`src/rtl/bus_sequencer.sv`:
```
// Host-bus command sequencer: synchronised strobe capture into a small FIFO, then in-order execution.
// Capture 3 edges after strobe rise, pop 1 cycle later; engine-busy stalls writes/START, a full FIFO drops words.
module bus_sequencer #(
    parameter int FIFO_DEPTH = 4,
    parameter int ADDR_W     = 12
) (
    input  logic              clk,
    input  logic              rst,
    input  logic [23:0]       bus_ext,
    output logic [23:0]       host_bus,
    output logic              mem_we,
    output logic              mem_sel,
    output logic [ADDR_W-1:0] mem_addr,
    output logic [7:0]        mem_wdata,
    output logic              eng_start,
    output logic              eng_rst,
    input  logic              eng_busy,
    input  logic              eng_done,
    output logic [ADDR_W-1:0] res_addr,
    input  logic [15:0]       res_rdata,
    output logic [2:0]        fifo_count,
    output logic              err_ovf,
    output logic              err_op
);
    localparam int         PW      = (FIFO_DEPTH > 1) ? $clog2(FIFO_DEPTH) : 1;
    localparam logic [2:0] DEPTH_C = 3'(FIFO_DEPTH);

    localparam logic [2:0] OP_NOP   = 3'd0;
    localparam logic [2:0] OP_WR_W  = 3'd1;
    localparam logic [2:0] OP_WR_P  = 3'd2;
    localparam logic [2:0] OP_START = 3'd3;
    localparam logic [2:0] OP_RD    = 3'd4;
    localparam logic [2:0] OP_SRST  = 3'd5;

    typedef enum logic [2:0] {S_IDLE, S_EXEC, S_WAIT_ENG, S_READ_WAIT, S_RESP} state_t;

    state_t      r_state, w_next;
    logic        r_sync1, r_sync2, r_edge, r_armed;
    logic [1:0]  r_warm;
    logic [22:0] r_mem [FIFO_DEPTH];
    logic [PW-1:0] r_wptr, r_rptr;
    logic [2:0]  r_count;
    logic [22:0] r_cmd;
    logic [15:0] r_rdata;
    logic [23:0] r_host;
    logic        r_err_ovf, r_err_op;
    logic        w_cap, w_full, w_empty, w_push, w_pop, w_flush, w_set_op;
    logic [2:0]  w_op;

    // r_armed only sets once the synchronizer holds a real sample of a low strobe,
    // so a strobe already high when reset releases is never taken as an edge.
    always_ff @(posedge clk or negedge rst) begin
        if (!rst) begin
            r_sync1 <= 1'b0;
            r_sync2 <= 1'b0;
            r_edge  <= 1'b0;
            r_warm  <= 2'b00;
            r_armed <= 1'b0;
        end else begin
            r_sync1 <= bus_ext[23];
            r_sync2 <= r_sync1;
            r_edge  <= r_sync2;
            r_warm  <= {r_warm[0], 1'b1};
            if (r_warm[1] && !r_sync2)
                r_armed <= 1'b1;
        end
    end

    assign w_cap   = r_sync2 & ~r_edge & r_armed;
    assign w_full  = (r_count == DEPTH_C);
    assign w_empty = (r_count == 3'd0);
    assign w_push  = w_cap & ~w_full & ~w_flush;
    assign w_op    = r_cmd[22:20];

    always_ff @(posedge clk) begin
        if (w_push)
            r_mem[r_wptr] <= bus_ext[22:0];
    end

    always_ff @(posedge clk or negedge rst) begin
        if (!rst) begin
            r_wptr  <= '0;
            r_rptr  <= '0;
            r_count <= 3'd0;
        end else if (w_flush) begin
            r_wptr  <= '0;
            r_rptr  <= '0;
            r_count <= 3'd0;
        end else begin
            if (w_push)
                r_wptr <= r_wptr + 1'b1;
            if (w_pop)
                r_rptr <= r_rptr + 1'b1;
            case ({w_push, w_pop})
                2'b10:   r_count <= r_count + 3'd1;
                2'b01:   r_count <= r_count - 3'd1;
                default: r_count <= r_count;
            endcase
        end
    end

    always_ff @(posedge clk or negedge rst) begin
        if (!rst) begin
            r_err_ovf <= 1'b0;
            r_err_op  <= 1'b0;
        end else if (w_flush) begin
            r_err_ovf <= 1'b0;
            r_err_op  <= 1'b0;
        end else begin
            if (w_cap && w_full)
                r_err_ovf <= 1'b1;
            if (w_set_op)
                r_err_op <= 1'b1;
        end
    end

    always_ff @(posedge clk or negedge rst) begin
        if (!rst) begin
            r_state <= S_IDLE;
            r_cmd   <= '0;
            r_rdata <= '0;
            r_host  <= '0;
        end else begin
            r_state <= w_next;
            if (w_pop)
                r_cmd <= r_mem[r_rptr];
            if (r_state == S_READ_WAIT)
                r_rdata <= res_rdata;
            if (r_state == S_RESP)
                r_host <= {~r_host[23], OP_RD, 4'd0, r_rdata};
        end
    end

    always_comb begin
        w_next    = r_state;
        w_pop     = 1'b0;
        w_flush   = 1'b0;
        w_set_op  = 1'b0;
        mem_we    = 1'b0;
        eng_start = 1'b0;
        eng_rst   = 1'b0;
        case (r_state)
            S_IDLE: begin
                if (!w_empty) begin
                    w_pop  = 1'b1;
                    w_next = S_EXEC;
                end
            end
            S_EXEC: begin
                case (w_op)
                    OP_NOP: w_next = S_IDLE;
                    OP_WR_W, OP_WR_P: begin
                        if (!eng_busy) begin
                            mem_we = 1'b1;
                            w_next = S_IDLE;
                        end
                    end
                    OP_START: begin
                        if (!eng_busy) begin
                            eng_start = 1'b1;
                            w_next    = S_WAIT_ENG;
                        end
                    end
                    OP_RD:  w_next = S_READ_WAIT;
                    OP_SRST: begin
                        eng_rst = 1'b1;
                        w_flush = 1'b1;
                        w_next  = S_IDLE;
                    end
                    default: begin
                        w_set_op = 1'b1;
                        w_next   = S_IDLE;
                    end
                endcase
            end
            S_WAIT_ENG:  if (eng_done) w_next = S_IDLE;
            S_READ_WAIT: w_next = S_RESP;
            S_RESP:      w_next = S_IDLE;
            default:     w_next = S_IDLE;
        endcase
    end

    assign mem_sel    = (w_op == OP_WR_P);
    assign mem_addr   = ADDR_W'(r_cmd[19:8]);
    assign mem_wdata  = r_cmd[7:0];
    assign res_addr   = ADDR_W'(r_cmd[19:8]);
    assign host_bus   = r_host;
    assign fifo_count = r_count;
    assign err_ovf    = r_err_ovf;
    assign err_op     = r_err_op;
endmodule
```
`config.mk`:
```
export PLATFORM = asap7
export DESIGN_NAME = bus_sequencer
export DESIGN_NICKNAME = d
export VERILOG_FILES = /design/src/rtl/bus_sequencer.sv
export SDC_FILE = /design/constraint.sdc
export NUM_CORES = 1
export LEC_CHECK = 0
export BUFFER_PORTS_ARGS = -buffer_cell BUFx2_ASAP7_75t_R
export CAP_MARGIN = 30
export CORE_ASPECT_RATIO = 1.75
export CORE_MARGIN = 2
export CORE_UTILIZATION = 38
export CORNER = TC
export DETAILED_ROUTE_END_ITERATION = 7
export MAX_ROUTING_LAYER = M5
export PLACE_DENSITY = 0.58
export SLEW_MARGIN = 30
export SYNTH_ARGS = -nofsm -noshare
export SYNTH_HDL_FRONTEND = slang
export SYNTH_SLANG_ARGS = --single-unit
```
`constraint.sdc`:
```
# times in ps, capacitances in fF
create_clock -name clk -period 280 [get_ports clk]
set_input_delay 14 -clock clk [delete_from_list [all_inputs] [get_ports clk]]
set_output_delay 14 -clock clk [all_outputs]
set_load 0.5 [all_outputs]
```
# Word level (Yosys, flattened, before mapping)
# Memories as Yosys holds them, arrays and structs flattened. A register that Yosys moved wholly into a read port is not among the register bits.
# Index checks and enable logic that the tools add are counted.
# word_totals
out_inout_bits,65
n_memories,1
ramBits,92
reg_bits,52
input_bits,44
# classes
mux,29
n_bitwise,8
add_sub_neg,4
n_eq_ne,16
n_reduce_logical,15
# mem_list
memory,words,width,read_ports,rd_clocked_by_memory_dff,write_ports,line,source
r_mem,4,23,1,1,1,40,logic [22:0] r_mem [FIFO_DEPTH];
# ops
operator,count
2-to-1 mux 1 bit,17
2-to-1 mux 3 bit,5
== test 3 x 2 -> 1 bit (second input constant),4
== test 3 bit (second input constant),4
one-hot mux 3 bit (4 select lines),1
logical NOT 3 bit,3
one-hot mux 3 bit (3 select lines),1
2-to-1 mux 2 bit,4
nonzero test 2 bit,4
== test 3 x 1 -> 1 bit (second input constant),2
inequality test 3 bit (second input constant),2
one-hot mux 3 bit (2 select lines),1
OR reduction 6 bit,1
adder 2 x 1 -> 2 bit (second input constant),2
AND 1 bit,4
inequality test 2 bit (second input constant),2
NOT 1 bit,4
AND reduction 4 bit,1
adder 3 x 1 -> 3 bit (second input constant),1
nonzero test 3 bit,1
subtractor 3 x 1 -> 3 bit (second input constant),1
== test 2 x 1 -> 1 bit (second input constant),1
== test 2 bit (second input constant),1
logical AND 1 bit,2
2 further kinds,3

# Logic depth before layout (Yosys ltp)
# Gate-level depths: netlist (run 1).
# depth
depth_word,8
depth_mapped,9
depth_no_buf,5

# Worst setup path after synthesis (run 1)
# OpenSTA, ideal clock, no wires.
# synth_path
kind,flip-flop to flip-flop
startpoint,register r_state[1]
endpoint,memory r_mem[0][12]
t_arrival_ps,259.4
required_time_ps,262.5
setup_time_ps,17.5
n_path_buf,2
stages_incl_launch_ff,8
period_less_slack_ps,276.9
slack_ps,3.1
cell_sequence,DFFASRHQNx1 INVx1 OR3x1 OA211x2 BUFx6f NAND2x1 BUFx3 OA21x2
# synth_via
elab_chain_cells,6
# synth_rtl
element,line,source
from (decl),37,"state_t r_state, w_next;"
from (signal assigned),124,r_state <= w_next;
== test 3 x 1 -> 1 bit,142,case (r_state)
2-to-1 mux 1 bit,142,
NOT 1 bit,72,assign w_push = w_cap & ~w_full & ~w_flush;
AND 1 bit,72,
2-to-1 mux 1 bit,76,if (w_push)
2-to-1 mux 1 bit (not written as such),77,r_mem[r_wptr] <= bus_ext[22:0];
to (decl),40,
# Every way passes these cells.

# Final worst setup path (run 1)
# layout_path
startpoint,register r_state[2]
endpoint,output port mem_we
# layout_via
elab_chain_cells,2
# layout_rtl
element,line,source
== test 3 x 1 -> 1 bit,142,
2-to-1 mux 1 bit,142,
to (decl),11,"output logic mem_we,"
# Every way passes these cells.

==> out/qor.yml, run 1 <==
status: "finished with violations"
violations: "negative setup slack"
ant_nets: 0
layout.nets: 1199
dieHeight_um: 26.9
hold_ws_ps: 4.73
combPwrFrac_pct: 45.1
clk_pin_slew_ps: 13
tns_ps: -666
m3_length_mm: 1.36
grt-ovfl-total: 0
worstHoldPathCells: 5
fin_skew_ps: 7.71
num_rows: 84
final_layout_size_suffix_gt1_share_pct: 43.5
io_pins: 109
wl_m2_mm: 1.06
root_buffer: "BUFx8"
vias: 8326
io_buffers: 102
finalSetupViolCount: 70
slew_headroom_pct: 54.8
drt_iter0_drc: 172
core-area_um2: 295
gr-usage-all-layers_pct: 8.72
worstReg2RegEnd: "r_mem[0][0]"
avgSynthCellArea_um2: 0.130
cts_htree_levels: 4
wl_m4_um: 186
power.switching_w: 0.00131
finalCritPeriodShare_pct: 107
area_delta_synth_final_pct: 29.4
ys_ff_latch: 167
critPathArrivalTime_ps: 286
hold_viol: 0
regToRegSetupSlack_ps: -15
crit_fanout: 3
holdPathEnd: "r_state[1]"
synthArstFlopShare_pct: 44.9
setup_ws_ps: -20.1
final_cell_mix: "BUFx2, INVx1, AND3x1"
place_congestion: 0.573
wl_per_cell_um: 2.01
cts_inserted_buffers: 17
min-delay-start: "eng_done"
n_antenna_cell: 0
worstSetupPathType: "register to output port"
ir_drop_v: 0.00819
rr_worst_depth: 8
die_w_um: 17.1
syn_inst: 876
intPower_w: 0.00289
grt_start_max_net_pins: 91
drv_slew: 0
grt_pass1_wl_mm: 3.96
yosysWarnings: 1
synth_area_um2: 114
ys_seq_area_share_pct: 48.4
power_frac_seq_pct: 34.2
p_leak_nw: 124
drc: 0
cp-end-kind: "output port"
final_core_util_pct: 50.1
grt_pass1_vias: 7406
hold_class: "primary input to register"
power.total_w: 0.00420
fp.dieArea_um2: 461
start_util_pct: 38.7
grt_setup_unrepaired: "true"
viasPerCell: 6.23
worst_pin_slew_ps: 145
required_ps: 266
synth_ff_type: "DFFHQNx1"
fmaxAchievable_ghz: 3.33
synth_cell_types: 28
final_common_cell: "BUFx2"
p_per_area_mw_per_mm2: 28400
power_frac_clock_pct: 20.7
period_minus_slack_ps: 300
r2r_start: "r_state[2]"
cts_tree: "done"
cts.sinks: 167
firstDrtPassIters: 4
insertion_delay_ps: 81
max_cap_viol_count: 0
cp-start-kind: "register"
pre_cts_slack_ps: 3.81
postRouteWirelength_mm: 2.69
dp_hpwl_mm: 1.68
cts_max_path_buffers: 2
sw_frac_of_total_pct: 31.2
## power by group through the flow
stage	sequential, W	clock, W	combinational, W
5_1_grt	0.00145	0.000901	0.00200
4_1_cts	0.00144	0.000881	0.00185
2_1_floorplan	0.00144	0	0.00146
6_report	0.00144	0.000871	0.00190
3_3_place_gp	0.00145	0	0.00174
3_5_place_dp	0.00146	0	0.00175
## per-stage QoR
stage	std cells	cell area, um2
after floorplan	956	118
after global placement	1168	126
after detailed placement	1168	126
after CTS	1314	143
after global routing	1336	148
final	1336	148
## registers in the layout (all words and copies together) (netlist names), 2 cells and up
signal	count
r_state	3
r_mem	92
r_rptr	2
fifo_count	3
r_cmd	23
r_wptr	2
host_bus	18
r_warm	2
r_rdata	16
## timing repair
action | 4_1_cts | 5_1_grt
gates resized for setup | 3 | 68
setup buffers | 6 | 6
hold endpoints to repair | 132 | 0
hold buffers | 108 | 0
gates cloned | 0 | 16
endpoints found under the setup margin | 3 | 76
pin swaps | 5 | 52
## routing by layer
layer	GRT usage [%]	vias to the layer above	share of wire, %
M1	-	3269	-
M2	14.6	4625	39
M3	14.0	374	51
M4	1.86	58	6.9
M5	2.07	0	2.9
M6	-	0	0
M7	-	-	0
## area by class of cell
cell class | count | area, um2
fillers | 1550 | 147
flip-flops and latches | 167 | 55.3
multi-input cells | 456 | 44.4
repair buffers | 277 | 25.1
clock buffers | 27 | 7.55
inverters | 154 | 6.78
well taps | 168 | 4.90
tie cells | 82 | 3.59
clock inverters | 5 | 0.306
## synthesized netlist by cell type (2+ instances only)
master | n | area, um2
XNOR2x2 | 5 | 0.802
INVx1 | 153 | 6.69
BUFx2 | 76 | 5.54
OR2x2 | 4 | 0.350
OA211x2 | 51 | 5.95
AO21x2 | 80 | 8.16
AND2x2 | 7 | 0.612
DFFHQNx1 | 92 | 26.8
NAND2x1 | 71 | 6.21
BUFx3 | 9 | 0.787
DFFASRHQNx1 | 75 | 28.4
OA21x2 | 43 | 4.39
NOR2x1 | 19 | 1.66
AO32x1 | 2 | 0.233
OR3x1 | 33 | 2.89
NAND3x1 | 2 | 0.321
BUFx6f | 11 | 1.60
AND3x1 | 103 | 9.01
AO21x1 | 31 | 2.71
## kinds of logic (layout without fill, tap and decap cells)
group                     Yosys count  in the layout  share of synthesized area (%)
xor gates and xnor gates            5              5                          0.702
buffers and inverters             251            463                           13.1
other                               2             82                         0.0766
and+or+nand+nor                   242            242                           18.8
DFF                               167            167                           48.4
AOI/OAI and AO/OA                 209            209                           19.0
## worst max-delay path, stage by stage, from the launching register on
cell and delay (ps):
DFFASRHQNx1 63, BUFx3 26, AND3x1 21, OA211x2 38, OA211x2 39, BUFx2 20
## worst max path at each step
stage          startpoint            to  slack, ps
6_report       r_state[2]        mem_we        -20
5_1_grt        r_state[2]        mem_we        -29
4_1_cts        r_state[2]        mem_we        -23
3_5_place_dp      r_sync2   r_mem[0][6]          4
3_3_place_gp      r_sync2   r_mem[0][5]          5
2_1_floorplan  r_state[1]  r_mem[0][12]          3
No activity file was read; power rests on OpenSTA's default activity.
==> run 2: changes to the inputs <==
Settings changed: SETUP_SLACK_MARGIN set to 15.0.
==> out/qor.yml, run 2 (synthesis gave the netlist of run 1 again) <==
largest_reg_flops: 92
cp-end-kind: "output port"
cts_tree: "done"
status: "finished with violations"
violations: "negative setup slack"
drt_iter0_drc: 168
cp_top_family: "compound AO/OA/AOI/OAI gates"
m3_length_mm: 1.34
min-delay-start: "bus_ext[5]"
core-area_um2: 295
period_minus_slack_ps: 300
slew_headroom_pct: 69.6
hold_ws_ps: 4.96
io_buffers: 102
final_layout_size_suffix_gt1_share_pct: 44.0
hold_viol: 0
crit_buf_inv: 3
cpPeakStageDelay_ps: 60
cts.sinks: 167
layout.nets: 1207
drc: 0
wl_m4_um: 182
cts_htree_levels: 4
fmaxAchievable_ghz: 3.34
cts_inserted_buffers: 17
max_cap_viol_count: 0
grt_pass1_wl_mm: 4.05
critPathMostFrequentCell: "OA211x2"
root_buffer: "BUFx8"
dp_hpwl_mm: 1.68
finalSetupViolCount: 20
final_cell_mix: "BUFx2, INVx1, AND3x1"
critPathArrivalTime_ps: 286
hold_class: "primary input to register"
die_w_um: 17.1
setup_ws_ps: -19.8
wl_m2_mm: 1.05
power.switching_w: 0.00132
drv_slew: 0
insertion_delay_ps: 81
viasPerCell: 6.11
vias: 8210
cp_slowest_cell: "DFFASRHQNx1"
worst_pin_slew_ps: 97.2
grt_start_max_net_pins: 35
power_frac_clock_pct: 19.8
wl_per_cell_um: 1.97
cp-start-kind: "register"
io_pins: 109
num_rows: 84
fin_skew_ps: 8.20
ir_drop_v: 0.00778
worstSetupPathType: "register to output port"
grt_pass1_vias: 7518
cts_max_path_buffers: 2
largest_register: "r_mem"
tns_ps: -47.0
combPwrFrac_pct: 45.9
r2r_start: "r_state[1]"
clk_pin_slew_ps: 14
grt_setup_unrepaired: "true"
grt-ovfl-total: 0
n_antenna_cell: 0
crit_fanout: 3
p_leak_nw: 124
place_congestion: 0.583
intPower_w: 0.00286
area_delta_synth_final_pct: 29.6
gr-usage-all-layers_pct: 9.00
p_per_area_mw_per_mm2: 28300
postRouteWirelength_mm: 2.65
power_frac_seq_pct: 34.3
dieHeight_um: 26.9
firstDrtPassIters: 4
fp.dieArea_um2: 461
start_util_pct: 38.7
ant_nets: 0
final_common_cell: "BUFx2"
required_ps: 266
finalCritPeriodShare_pct: 107
power.total_w: 0.00418
sw_frac_of_total_pct: 31.6
setup.worst_path.start: "r_state[0]"
worstPathCellList: "BUFx3, INVx2, AND3x1, OA211x2, OA211x2, BUFx2"
[run 2: final cells by class]
| type | instances | area, um2 |
|---|---|---|
| flip-flops and latches | 167 | 55.3 |
| inverters | 154 | 6.78 |
| tie cells | 82 | 3.59 |
| clock inverters | 7 | 0.846 |
| well taps | 168 | 4.90 |
| repair buffers | 285 | 25.3 |
| fillers | 1567 | 147 |
| multi-input cells | 456 | 44.6 |
| clock buffers | 25 | 6.79 |
[run 2: path summary, 6_finish.rpt]
check	to	depth (start not counted)	slack, ps
worst max-delay path	mem_we	6	-20
worst min-delay path	r_mem[0][5]	5	5
worst max register to register	r_mem[0][12]	7	-4
worst min register to register	r_warm[1]	1	40
max in group asynchronous	r_rdata[7]	5	224
min in group asynchronous	r_rptr[0]	5	9
[run 2: stage by stage]
step	cell area (um2)	util [%]	setup WS [ps]	instances
after global routing	148	50.1	-29.8	1344
after floorplan	118	-	6.32	956
after global placement	127	43.2	4.57	1176
final	148	50.1	-19.8	1344
after detailed placement	127	43.2	0.521	1176
after CTS	147	49.9	-23.0	1342
[run 2: power groups by stage]
stage / Clock [W] / Sequential (W) / Combinational (W)
global route: 0.000861 / 0.00145 / 0.00202
detailed placement: 0 / 0.00145 / 0.00176
CTS: 0.000840 / 0.00144 / 0.00192
floorplan: 0 / 0.00144 / 0.00146
global placement: 0 / 0.00145 / 0.00175
finish: 0.000829 / 0.00143 / 0.00192
[run 2: worst register-to-register path: cells and delay by family, from the launching register on]
| family | cells | stage delay [ps] |
|---|---|---|
| buffers and inverters | 3 | 73 |
| AOI/OAI and AO/OA | 2 | 70 |
| and+or+nand+nor | 2 | 66 |
| DFF | 1 | 58 |
[run 2: metal layers]
layer	global-route usage [%]	share of wire, %
M6	-	0
M4	2.01	6.9
M7	-	0
M3	14.5	50
M2	14.8	40
M5	2.24	3.1
[run 2: repair_timing]
| action | 4_1_cts | 5_1_grt |
|---|---|---|
| endpoints found under the setup margin | 112 | 98 |
| pin swaps | 79 | 15 |
| cloned | 11 | 1 |
| hold buffers | 109 | 0 |
| gates resized for setup | 51 | 6 |
| setup buffers | 14 | 1 |
| endpoints found under the hold margin | 129 | 0 |
==> run 3: changes to the inputs <==
Settings changed: CORE_UTILIZATION 38 to 54, CTS_BUF_LIST set to BUFx4_ASAP7_75t_R, PLACE_DENSITY 0.58 to 0.77.
==> out/qor.yml, run 3 (synthesis gave the netlist of run 1 again) <==
postRouteWirelength_mm: 2.48
period_minus_slack_ps: 300
intPower_w: 0.00250
cts_max_path_buffers: 2
dp_hpwl_mm: 1.64
power_frac_clock_pct: 10.1
cp-end-kind: "output port"
drv_slew: 0
cts_tree: "done"
fin_skew_ps: 7.30
gr-usage-all-layers_pct: 11.0
grt_start_max_net_pins: 40
finalCritPeriodShare_pct: 107
vias: 8377
final_cell_mix: "BUFx2, INVx1, AND3x1"
drt_iter0_drc: 154
start_util_pct: 55.4
firstDrtPassIters: 3
grtUsagem2_pct: 16.8
final_common_cell: "BUFx2"
viasPerCell: 6.33
clk_pin_slew_ps: 29
grt_pass1_wl_mm: 3.83
dieHeight_um: 23.2
violations: "negative setup slack"
fp.dieArea_um2: 348
hold_ws_ps: 1.24
fmaxAchievable_ghz: 3.33
n_antenna_cell: 0
ant_nets: 0
slew_headroom_pct: 73.7
sw_frac_of_total_pct: 33.7
grt_setup_unrepaired: "true"
power_frac_seq_pct: 38.1
io_buffers: 102
hold_viol: 0
cts_inserted_buffers: 17
critPathArrivalTime_ps: 286
power.total_w: 0.00377
cts_htree_levels: 4
core-area_um2: 206
grt-ovfl-total: 0
tns_ps: -224
final_core_util_pct: 69.0
place_congestion: 0.586
worstSetupPathType: "register to output port"
ir_drop_v: 0.0127
num_rows: 70
gr-max-usage-layer: "M3"
setup_ws_ps: -19.9
cts.sinks: 167
max_cap_viol_count: 0
m3_usage_pct: 19.6
crit_fanout: 2
p_per_area_mw_per_mm2: 26500
cp-start-kind: "register"
io_pins: 109
power.switching_w: 0.00127
final_layout_size_suffix_gt1_share_pct: 44.5
wl_per_cell_um: 1.88
hold_class: "primary input to async pin"
largest_register: "r_mem"
r2r_start: "r_cmd[22]"
layout.nets: 1215
largest_reg_flops: 92
area_delta_synth_final_pct: 24.5
root_buffer: "BUFx4"
finalSetupViolCount: 67
insertion_delay_ps: 78
p_leak_nw: 115
setup.worst_path.start: "r_state[1]"
die_w_um: 15.0
pre_cts_slack_ps: -8.25
grt_pass1_vias: 7795
required_ps: 266
status: "finished with violations"
combPwrFrac_pct: 51.8
drc: 0
worst_pin_slew_ps: 84.1
grtUsagem4_pct: 1.60
==> run 3: cell type report <==
cell class | instances | area, um2
tap | 140 | 4.08
timing repair buffer | 293 | 25.0
clock buffer | 20 | 2.04
tie | 82 | 3.59
inverter | 154 | 6.78
clock inverter | 11 | 0.773
multi-input combinational | 456 | 44.7
fill | 1033 | 63.9
sequential | 167 | 55.3
==> run 3: path summary, 6_finish.rpt <==
kind | end | slack, ps | cells past startpoint
max in group asynchronous | r_cmd[5] | 227 | 6
setup / recovery | mem_we | -20 | 5
hold reg to reg | r_warm[1] | 42 | 1
setup reg to reg | r_mem[1][1] | -7 | 6
min in group clk | r_mem[0][10] | 4 | 5
hold / removal | err_ovf | 1 | 5
==> run 3: through the flow <==
step	area [um2]	cells
finish	142	1323
global route	142	1323
CTS	141	1311
detailed placement	127	1149
global placement	127	1149
floorplan	118	956
==> run 3: timing repair <==
item,4_1_cts,5_1_grt
hold buffers,109,4
setup endpoints to repair,105,121
cloned,9,1
setup buffers,13,7
hold endpoints to repair,186,4
resized for setup,38,8
pin swaps,97,7
==> run 3: per-layer routing <==
metal	up-vias	wire length (um)
M1	3300	-
M2	4568	849
M3	446	1360
M4	63	188
M5	0	81
M6	0	0
M7	-	0
==> run 3: critical path: stages (launching register included) <==
cell and delay [ps]:
DFFASRHQNx1 70, BUFx3 26, AND3x1 17, OA211x2 38, OA211x2 37, BUFx3 19
==> run 3: power by group through the flow <==
stage                     clock (W)  combinational [W]  sequential [W]
after floorplan                   0            0.00146         0.00144
after global placement            0            0.00174         0.00146
after detailed placement          0            0.00175         0.00146
after CTS                  0.000384            0.00189         0.00143
after global routing       0.000402            0.00205         0.00145
final                      0.000381            0.00195         0.00143
